`config.mk`:
```
export PLATFORM = asap7
export DESIGN_NAME = ticket_issuer_flat
export DESIGN_NICKNAME = d
export VERILOG_FILES = /design/src/rtl/ticket_issuer_if.sv /design/src/rtl/ticket_issuer.sv /design/src/flat_wrapper.sv
export SDC_FILE = /design/constraint.sdc
export NUM_CORES = 1
export LEC_CHECK = 0
export ABC_CLOCK_PERIOD_IN_PS = 230
export BUFFER_PORTS_ARGS = -buffer_cell BUFx2_ASAP7_75t_R
export CAP_MARGIN = 20
export CORE_MARGIN = 2
export CORE_UTILIZATION = 55
export CORNER = TC
export DETAILED_ROUTE_END_ITERATION = 10
export GPL_ROUTABILITY_DRIVEN = 0
export PLACE_DENSITY = 0.85
export SYNTH_ARGS = -nofsm -noshare
export SYNTH_HDL_FRONTEND = slang
export SYNTH_SLANG_ARGS = --single-unit
```
`constraint.sdc`:
```
# times in ps, capacitances in fF
create_clock -name clk -period 230 [get_ports clk]
set_input_delay 57.5 -clock clk [delete_from_list [all_inputs] [get_ports clk]]
set_output_delay 57.5 -clock clk [all_outputs]
set_load 1 [all_outputs]
```
`src/rtl/ticket_issuer_if.sv`:
```
// Queue write port between the ticket issuer (master) and the customer FIFO (slave).
interface ticket_issuer_if #(
  parameter int unsigned DT_SZ = 4
);
  logic             in_valid;
  logic [DT_SZ-1:0] in_num;
  logic [DT_SZ-1:0] in_time;
  logic             q_full;

  modport master (output in_valid, output in_num, output in_time, input q_full);
  modport slave  (input in_valid, input in_num, input in_time, output q_full);
endinterface

```
`src/rtl/ticket_issuer.sv`:
```
// Arrival stage: debounces the customer button and issues one numbered, timed
// queue write per press; presses arriving while the queue is full are counted.
module ticket_issuer #(
  parameter int unsigned     DT_SZ     = 4,
  parameter int unsigned     DB_CYC    = 4,
  parameter logic [DT_SZ-1:0] LFSR_SEED = 4'b1001,
  parameter logic [DT_SZ-1:0] LFSR_TAPS = 4'b1100
) (
  input  logic             clk,
  input  logic             rst,
  input  logic             btn,
  input  logic [DT_SZ-1:0] sw_time,
  output logic [DT_SZ-1:0] drop_cnt,
  ticket_issuer_if.master  wr
);

  localparam int unsigned      CNT_W   = $clog2(DB_CYC + 1);
  localparam logic [DT_SZ-1:0] MAX_VAL = {DT_SZ{1'b1}};
  localparam logic [DT_SZ-1:0] SEED_NZ = (LFSR_SEED == '0) ? DT_SZ'(1) : LFSR_SEED;

  typedef enum logic [1:0] {
    IDLE     = 2'd0,
    ISSUE    = 2'd1,
    WAIT_REL = 2'd2
  } state_t;

  logic             r_s1;
  logic             r_s2;
  logic             r_btn_db;
  logic [CNT_W-1:0] r_db_cnt;
  logic [DT_SZ-1:0] r_lfsr;
  logic             w_lfsr_fb;

  state_t           r_state;
  state_t           w_state_nxt;

  logic             r_valid;
  logic [DT_SZ-1:0] r_num;
  logic [DT_SZ-1:0] r_time;
  logic [DT_SZ-1:0] r_drop;
  logic [DT_SZ-1:0] r_next_num;

  logic             w_valid_nxt;
  logic [DT_SZ-1:0] w_num_nxt;
  logic [DT_SZ-1:0] w_time_nxt;
  logic [DT_SZ-1:0] w_drop_nxt;
  logic [DT_SZ-1:0] w_next_num_nxt;

  // Synchronizer plus debouncer: btn_db follows s2 only after DB_CYC differing cycles.
  always_ff @(posedge clk) begin
    if (rst) begin
      r_s1     <= 1'b0;
      r_s2     <= 1'b0;
      r_btn_db <= 1'b0;
      r_db_cnt <= '0;
    end else begin
      r_s1 <= btn;
      r_s2 <= r_s1;
      if (r_s2 == r_btn_db) begin
        r_db_cnt <= '0;
      end else if (r_db_cnt == CNT_W'(DB_CYC - 1)) begin
        r_btn_db <= r_s2;
        r_db_cnt <= '0;
      end else begin
        r_db_cnt <= r_db_cnt + CNT_W'(1);
      end
    end
  end

  assign w_lfsr_fb = ^(r_lfsr & LFSR_TAPS);

  // Free-running Fibonacci LFSR used as the automatic service time.
  always_ff @(posedge clk) begin
    if (rst) begin
      r_lfsr <= SEED_NZ;
    end else begin
      r_lfsr <= {r_lfsr[DT_SZ-2:0], w_lfsr_fb};
    end
  end

  always_ff @(posedge clk) begin
    if (rst) begin
      r_state <= IDLE;
    end else begin
      r_state <= w_state_nxt;
    end
  end

  always_comb begin
    w_state_nxt = r_state;
    case (r_state)
      IDLE:     if (r_btn_db) w_state_nxt = wr.q_full ? WAIT_REL : ISSUE;
      ISSUE:    w_state_nxt = WAIT_REL;
      WAIT_REL: if (!r_btn_db) w_state_nxt = IDLE;
      default:  w_state_nxt = IDLE;
    endcase
  end

  // Next values of the registered outputs; the strobe is loaded on the IDLE decision edge.
  always_comb begin
    w_valid_nxt    = 1'b0;
    w_num_nxt      = '0;
    w_time_nxt     = '0;
    w_drop_nxt     = r_drop;
    w_next_num_nxt = r_next_num;
    case (r_state)
      IDLE: begin
        if (r_btn_db) begin
          if (wr.q_full) begin
            if (r_drop != MAX_VAL) w_drop_nxt = r_drop + DT_SZ'(1);
          end else begin
            w_valid_nxt = 1'b1;
            w_num_nxt   = r_next_num;
            w_time_nxt  = (sw_time != '0) ? sw_time : r_lfsr;
          end
        end
      end
      ISSUE: begin
        w_next_num_nxt = (r_next_num == MAX_VAL) ? DT_SZ'(1) : r_next_num + DT_SZ'(1);
      end
      default: ;
    endcase
  end

  always_ff @(posedge clk) begin
    if (rst) begin
      r_valid    <= 1'b0;
      r_num      <= '0;
      r_time     <= '0;
      r_drop     <= '0;
      r_next_num <= DT_SZ'(1);
    end else begin
      r_valid    <= w_valid_nxt;
      r_num      <= w_num_nxt;
      r_time     <= w_time_nxt;
      r_drop     <= w_drop_nxt;
      r_next_num <= w_next_num_nxt;
    end
  end

  assign wr.in_valid = r_valid;
  assign wr.in_num   = r_num;
  assign wr.in_time  = r_time;
  assign drop_cnt    = r_drop;

endmodule
```
`src/flat_wrapper.sv`:
```
// flat-port wrapper written by rule: the top's interface ports become plain ports
module ticket_issuer_flat 
#(
  parameter int unsigned     DT_SZ     = 4,
  parameter int unsigned     DB_CYC    = 4,
  parameter logic [DT_SZ-1:0] LFSR_SEED = 4'b1001,
  parameter logic [DT_SZ-1:0] LFSR_TAPS = 4'b1100
)
  (clk, rst, btn, sw_time, drop_cnt, wr_in_valid, wr_in_num, wr_in_time, wr_q_full);
  ticket_issuer_if #(.DT_SZ(DT_SZ)) wr_i ();
  input  logic clk;
  input  logic rst;
  input  logic btn;
  input  logic [DT_SZ-1:0] sw_time;
  output logic [DT_SZ-1:0] drop_cnt;
  output wire logic [$bits(wr_i.in_valid)-1:0] wr_in_valid;
  output wire logic [$bits(wr_i.in_num)-1:0] wr_in_num;
  output wire logic [$bits(wr_i.in_time)-1:0] wr_in_time;
  input wire logic [$bits(wr_i.q_full)-1:0] wr_q_full;
  assign wr_in_valid = wr_i.in_valid;
  assign wr_in_num = wr_i.in_num;
  assign wr_in_time = wr_i.in_time;
  assign wr_i.q_full = wr_q_full;
  ticket_issuer #(.DT_SZ(DT_SZ), .DB_CYC(DB_CYC), .LFSR_SEED(LFSR_SEED), .LFSR_TAPS(LFSR_TAPS)) u_core (.clk(clk), .rst(rst), .btn(btn), .sw_time(sw_time), .drop_cnt(drop_cnt), .wr(wr_i));
endmodule
```
==> metrics, run 1 <==
status finished clean; sequential cell area fraction in the yosys report 0.5282; maximum vdd ir drop 7.952 mV; Via-to-Cell Ratio 5.223; FF-to-FF path depth 4; Boundary Pins 21; Cell variety after synth 25; Final setup viols 0; DP Worst Slack 13.98 ps; Power Dens Cells 13740 nW/um^2; Startpoint Class flop; later-pin clock latency in the skew report 49 ps; Setup crit end kind output port; relative slew slack 0.8196; clk slew on worst S/H paths 28 ps; Final Slew Violations 0; Flop pwr share 0.570; Mapped Cells 116; Final #Nets 153; power share of the combinational group 0.034; CP Data Required Time 173 ps; P_sw 0.05596 mW; CTS Hold Bufs 0; Final WS setup 12.33 ps; clock power share 0.395; Core Area 27.15 sq um; final hold violations 0; most frequent cells in the layout DFFHQNx1, BUFx2, INVx1, NOR2x1; Post-Route WL 226 microns; P&R area growth vs syn 21.31%; Post-CTS Setup Bufs 0; CTS H-tree depth 2; DR iter-0 viols 9; # rows 19; Worst Skew 4.556 ps; Power Total 0.2669 mW; drc violations 0; Fin Hold WS 20.35 ps; drt wl/cell 1.228 microns; share of layout cells above drive strength 1 0.3973; Worst-Margin Slew 57.74 ps; diode count 0; fin crit share 0.9464; vias 961; Max-Cap Viols 0; post-DP HPWL 187.3 microns; kind of critical path flop to output port; largest net degree at the start of global routing 10; DR pass1 iterations 2; vias in the first global route 966; clock tree buffer depth 2; crit-path max FO 3; Seq cells post-synth 29; WHS Path Cells 2; crit path time final 217.7 ps; Num CTS Buffers 5; TritonCTS clock tree built; Post-DRT Antenna Nets 0; Leak Pwr 18.01 nW; Root Driver BUFx2; Die X 9.395 microns; Die ar. 88.27 sq um; post-cts sizing count 0; Buffers on Ports 20; syn_area_per_cell 0.1380 sq um; synthesized net count 124; Worst EP arrival 160 ps; final setup TNS 0 ps; Sink Count 29; GRT Util Overall 0.03386; commonest non-fill, non-tap cell in the layout DFFHQNx1; HP Class primary input to flop; switching share of power 0.2096; Die Ht 9.395 microns; post-synthesis instance area 16.01 sq um; Int Pwr 0.2110 mW; unrepaired setup endpoints after global routing false; total gr overflow 0; fmax 4594 MHz; Initial Util 0.5897; first-pass GRT wire length 384 microns; Synth Warn # 1
==> cell type report <==
class                   instances  area (sq um)
multi-input cells              60         5.992
flip-flops and latches         29         8.456
fillers                       138         7.727
well taps                      38         1.108
inverters                      23         1.079
clock buffers                   8        0.8019
repair buffers                 26         1.983
==> registers in the layout, indices dropped and copies added, names as in the netlist <==
register and cells:
u_core.drop_cnt 4, u_core.r_btn_db 1, u_core.r_db_cnt 3, u_core.r_lfsr 4, u_core.r_next_num 4, u_core.r_s1 1
u_core.r_s2 1, u_core.r_state 2, u_core.wr.in_num 4, u_core.wr.in_time 4, u_core.wr.in_valid 1
==> cells in the mapped netlist, drive strengths merged <==
cell type / n / share of area
DFFHQN: 29 / 0.53
INV: 23 / 0.067
NOR2: 12 / 0.066
AND3: 6 / 0.034
NAND2: 6 / 0.033
OR3: 5 / 0.027
AND2: 4 / 0.022
BUF: 4 / 0.030
OA211: 4 / 0.029
OA21: 4 / 0.026
OR4: 4 / 0.026
AO21: 3 / 0.016
OAI21: 3 / 0.022
XOR2: 3 / 0.030
OR2: 2 / 0.011
OR5: 2 / 0.015
AOI21: 1 / 0.0073
XNOR2: 1 / 0.010
==> metrics by stage <==
step	std cells	util	cell area, sq um
floorplan	116	-	16.01
global placement	176	0.6858	18.62
detailed placement	176	0.6858	18.62
CTS	184	0.7154	19.42
global route	184	0.7154	19.42
finish	184	0.7154	19.42
==> critical path: stages, from the launching register on <==
cell and delay, ps:
DFFHQNx1 68, INVx1 20, BUFx2 22
==> power groups by stage <==
stage	sequential [mW]	clock (mW)	combinational, mW
after detailed placement	0.159	0	0.00929
after CTS	0.152	0.106	0.00930
final	0.152	0.106	0.00920
after floorplan	0.158	0	0.00620
after global placement	0.159	0	0.00912
after global routing	0.152	0.111	0.00971
==> per-layer routing <==
layer / GRT usage / routed length [microns]
M4: 0.03076 / 33
M3: 0.05888 / 91
M5: 0.02139 / 18
M2: 0.05813 / 82
M7: 0 / 0
M6: 0 / 0
==> cell families after synthesis <==
| kind of cell | after synthesis | synth area share |
|---|---|---|
| AO/OA/AOI/OAI | 15 | 0.1002 |
| XOR/XNOR | 4 | 0.04007 |
| flip-flops | 29 | 0.5282 |
| buffers and inverters | 27 | 0.09745 |
| AND/OR/NAND/NOR | 41 | 0.2341 |
==> worst paths after layout <==
| kind | start | endpoint | slack [ps] |
|---|---|---|---|
| max | u_core.drop_cnt[3]$_SDFFE_PP0P_ | drop_cnt[3] | 12 |
| min | rst | u_core.drop_cnt[3]$_SDFFE_PP0P_ | 20 |
| max reg2reg | u_core.r_state[0]$_SDFFE_PP0P_ | u_core.drop_cnt[2]$_SDFFE_PP0P_ | 15 |
| min reg2reg | u_core.r_s1$_SDFF_PP0_ | u_core.r_s2$_SDFF_PP0_ | 48 |
No activity file was read; power rests on OpenSTA's default activity.
==> run 2: changes to the inputs <==
--- a/config.mk
+++ b/config.mk
@@ -9,11 +9,12 @@
 export BUFFER_PORTS_ARGS = -buffer_cell BUFx2_ASAP7_75t_R
 export CAP_MARGIN = 20
 export CORE_MARGIN = 2
-export CORE_UTILIZATION = 55
+export CORE_UTILIZATION = 40
 export CORNER = TC
 export DETAILED_ROUTE_END_ITERATION = 10
 export GPL_ROUTABILITY_DRIVEN = 0
-export PLACE_DENSITY = 0.85
+export PLACE_DENSITY = 0.74
+export SETUP_SLACK_MARGIN = 20.0
 export SYNTH_ARGS = -nofsm -noshare
 export SYNTH_HDL_FRONTEND = slang
 export SYNTH_SLANG_ARGS = --single-unit
==> run 2 against run 1 <==
  * Sequential power barely moved
  * Die area grew 21%
  * Clock skew grew 0.34 ps
  * Clock-buffer cell count did not move
  * Clock power about the same
  * Critical path depth is the same
  * Hold slack better by 2.0 ps
  * Combinational power grew 5.3%
  * Core utilization decreased by 17 points
  * Sequential share of layout area fell by 1.8 points
  * Maximum frequency rose by 2.5%
  * Largest cell class unchanged
  * Highest routed layer unchanged
==> metrics, run 2 (synthesis results as in run 1) <==
status finished clean; switching share of power 0.2105 (+0.0008495); vias in the first global route 932 (-3.5%); Die ar. 106.6 sq um (+21%); Initial Util 0.4303 (-0.1594); DR iter-0 viols 24 (+15); DP Worst Slack 16.37 ps (+2.382 ps); Startpoint Class flop; unrepaired setup endpoints after global routing true; CP max-delay cell DFFHQNx1; DR pass1 iterations 2 (unchanged); M3 usage 0.04946 (-0.009422); Buffers on Ports 20 (unchanged); Placed Instances 184 (+4.5%); Power Total 0.2676 mW (+0.26%); Boundary Pins 21 (unchanged); Die Ht 10.33 microns (+9.9%); maximum vdd ir drop 3.142 mV (-60%); CP top delay family flip-flops; Via-to-Cell Ratio 4.944 (-5.3%); fin area 20.25 sq um (+4.3%); drt wl/cell 1.208 microns (-1.6%); CP Data Required Time 173 ps (about the same); P&R area growth vs syn 26.50%; commonest non-fill, non-tap cell in the layout DFFHQNx1; Worst-Margin Slew 43.02 ps (-14.72 ps); kind of critical path flop to output port; Sink Count 29 (unchanged); Int Pwr 0.2113 mW (+0.15%); clock power share 0.395 (about the same); Final #Nets 160 (+4.6%); most frequent cells in the layout DFFHQNx1, BUFx2, INVx1, BUFx3, NOR2x1; first-pass GRT wire length 384 microns (unchanged); Die X 10.33 microns (+9.9%); crit path time final 212.4 ps (-5.303 ps); Post-DRT Antenna Nets 0 (unchanged); Leak Pwr 19.55 nW (+8.5%); Num CTS Buffers 5 (unchanged); Final WS setup 17.63 ps (+5.303 ps); P_sw 0.05633 mW (+0.67%); Most Crowded Layer GR M2; crit-path max FO 3 (unchanged); CTS H-tree depth 2 (unchanged); drc violations 0 (unchanged); fmax 4709 MHz (+2.5%); Worst EP arrival 155 ps (-5 ps); final hold violations 0 (unchanged); fin crit share 0.9233 (-0.02306); largest net degree at the start of global routing 10 (unchanged); TritonCTS clock tree built; # rows 22 (+3); Worst Skew 4.895 ps (+0.3394 ps); relative slew slack 0.8656 (+0.04601); Flop pwr share 0.569 (about the same); Setup crit end kind output port; share of layout cells above drive strength 1 0.4314 (+0.03411); Buf+Inv Stages, Crit Path 2 (unchanged); final setup TNS 0 ps (unchanged); total gr overflow 0 (unchanged); diode count 0 (unchanged); Root Driver BUFx2; power share of the combinational group 0.036 (+0.002); clk slew on worst S/H paths 29 ps (about the same); later-pin clock latency in the skew report 50 ps (about the same); fin util 0.5443 (-0.1711); Fin Hold WS 22.39 ps (+2.040 ps); HP Class primary input to flop; GRT Util Overall 0.02837 (-0.005490); Power Dens Cells 13210 nW/um^2 (-3.9%); Largest stage delay, worst path 65 ps (-3 ps); M4 usage 0.02489 (-0.005874); Final setup viols 0 (unchanged); vias 974 (+1.4%); final cell count without fillers 197 (+7.1%); Area after DPL 18.97 sq um (+1.9%); cell breakdown of the critical path INVx1, BUFx3; Max-Cap Viols 0 (unchanged); Final Slew Violations 0 (unchanged); GRT M2 Usage 0.05707 (-0.001066); Core Area 37.21 sq um (+37%); clock tree buffer depth 2 (unchanged); Post-Route WL 238 microns (+5.3%); post-DP HPWL 189.8 microns (+1.3%)
run 2: changes by cell type in the layout (fill, tap and decap cells not counted):
| cell | change |
|---|---|
| OR4x1 | -1 |
| BUFx3 | +9 |
| OR4x2 | +1 |
| BUFx2 | -2 |
run 2: path summary, 6_finish.rpt:
check,startpoint,endpoint,slack (ps),cells past startpoint
worst max-delay path,u_core.drop_cnt[1]$_SDFFE_PP0P_,drop_cnt[1],18,2
worst min-delay path,btn,u_core.r_s1$_SDFF_PP0_,22,2
worst max register to register,u_core.r_state[0]$_SDFFE_PP0P_,u_core.drop_cnt[2]$_SDFFE_PP0P_,25,4
worst min register to register,u_core.r_s1$_SDFF_PP0_,u_core.r_s2$_SDFF_PP0_,50,1
run 2: layer usage:
metal | vias up | wire length, microns | part of all wire
M4 | 10 | 24 | 0.10
M3 | 40 | 99 | 0.42
M7 | - | 0 | 0
M2 | 488 | 108 | 0.45
M5 | 0 | 5 | 0.021
M1 | 436 | - | -
M6 | 0 | 0 | 0
run 2: layout make-up:
type,instances,area (sq um)
clock buffer,8,0.8019
fill,206,16.96
inverter,23,1.079
multi-input combinational,60,6.007
sequential,29,8.456
tap,44,1.283
timing repair buffer,33,2.624
run 2: worst register-to-register path: cells and delay by family, from the launching register on:
family / cells / stage delay (ps)
buffers and inverters: 1 / 14
flip-flops: 1 / 68
AND/OR/NAND/NOR: 3 / 120
run 2: repair_timing:
item	4_1_cts	5_1_grt
setup buffers	4	1
setup endpoints to repair	4	4
gates resized for setup	1	2
pin swaps	0	0
hold buffers	0	0
run 2: power by group through the flow:
stage,Combinational (mW),Sequential [mW],Clock [mW]
global route,0.0101,0.152,0.113
floorplan,0.00620,0.158,0
CTS,0.00976,0.152,0.108
finish,0.00969,0.152,0.106
global placement,0.00958,0.159,0
detailed placement,0.00967,0.159,0
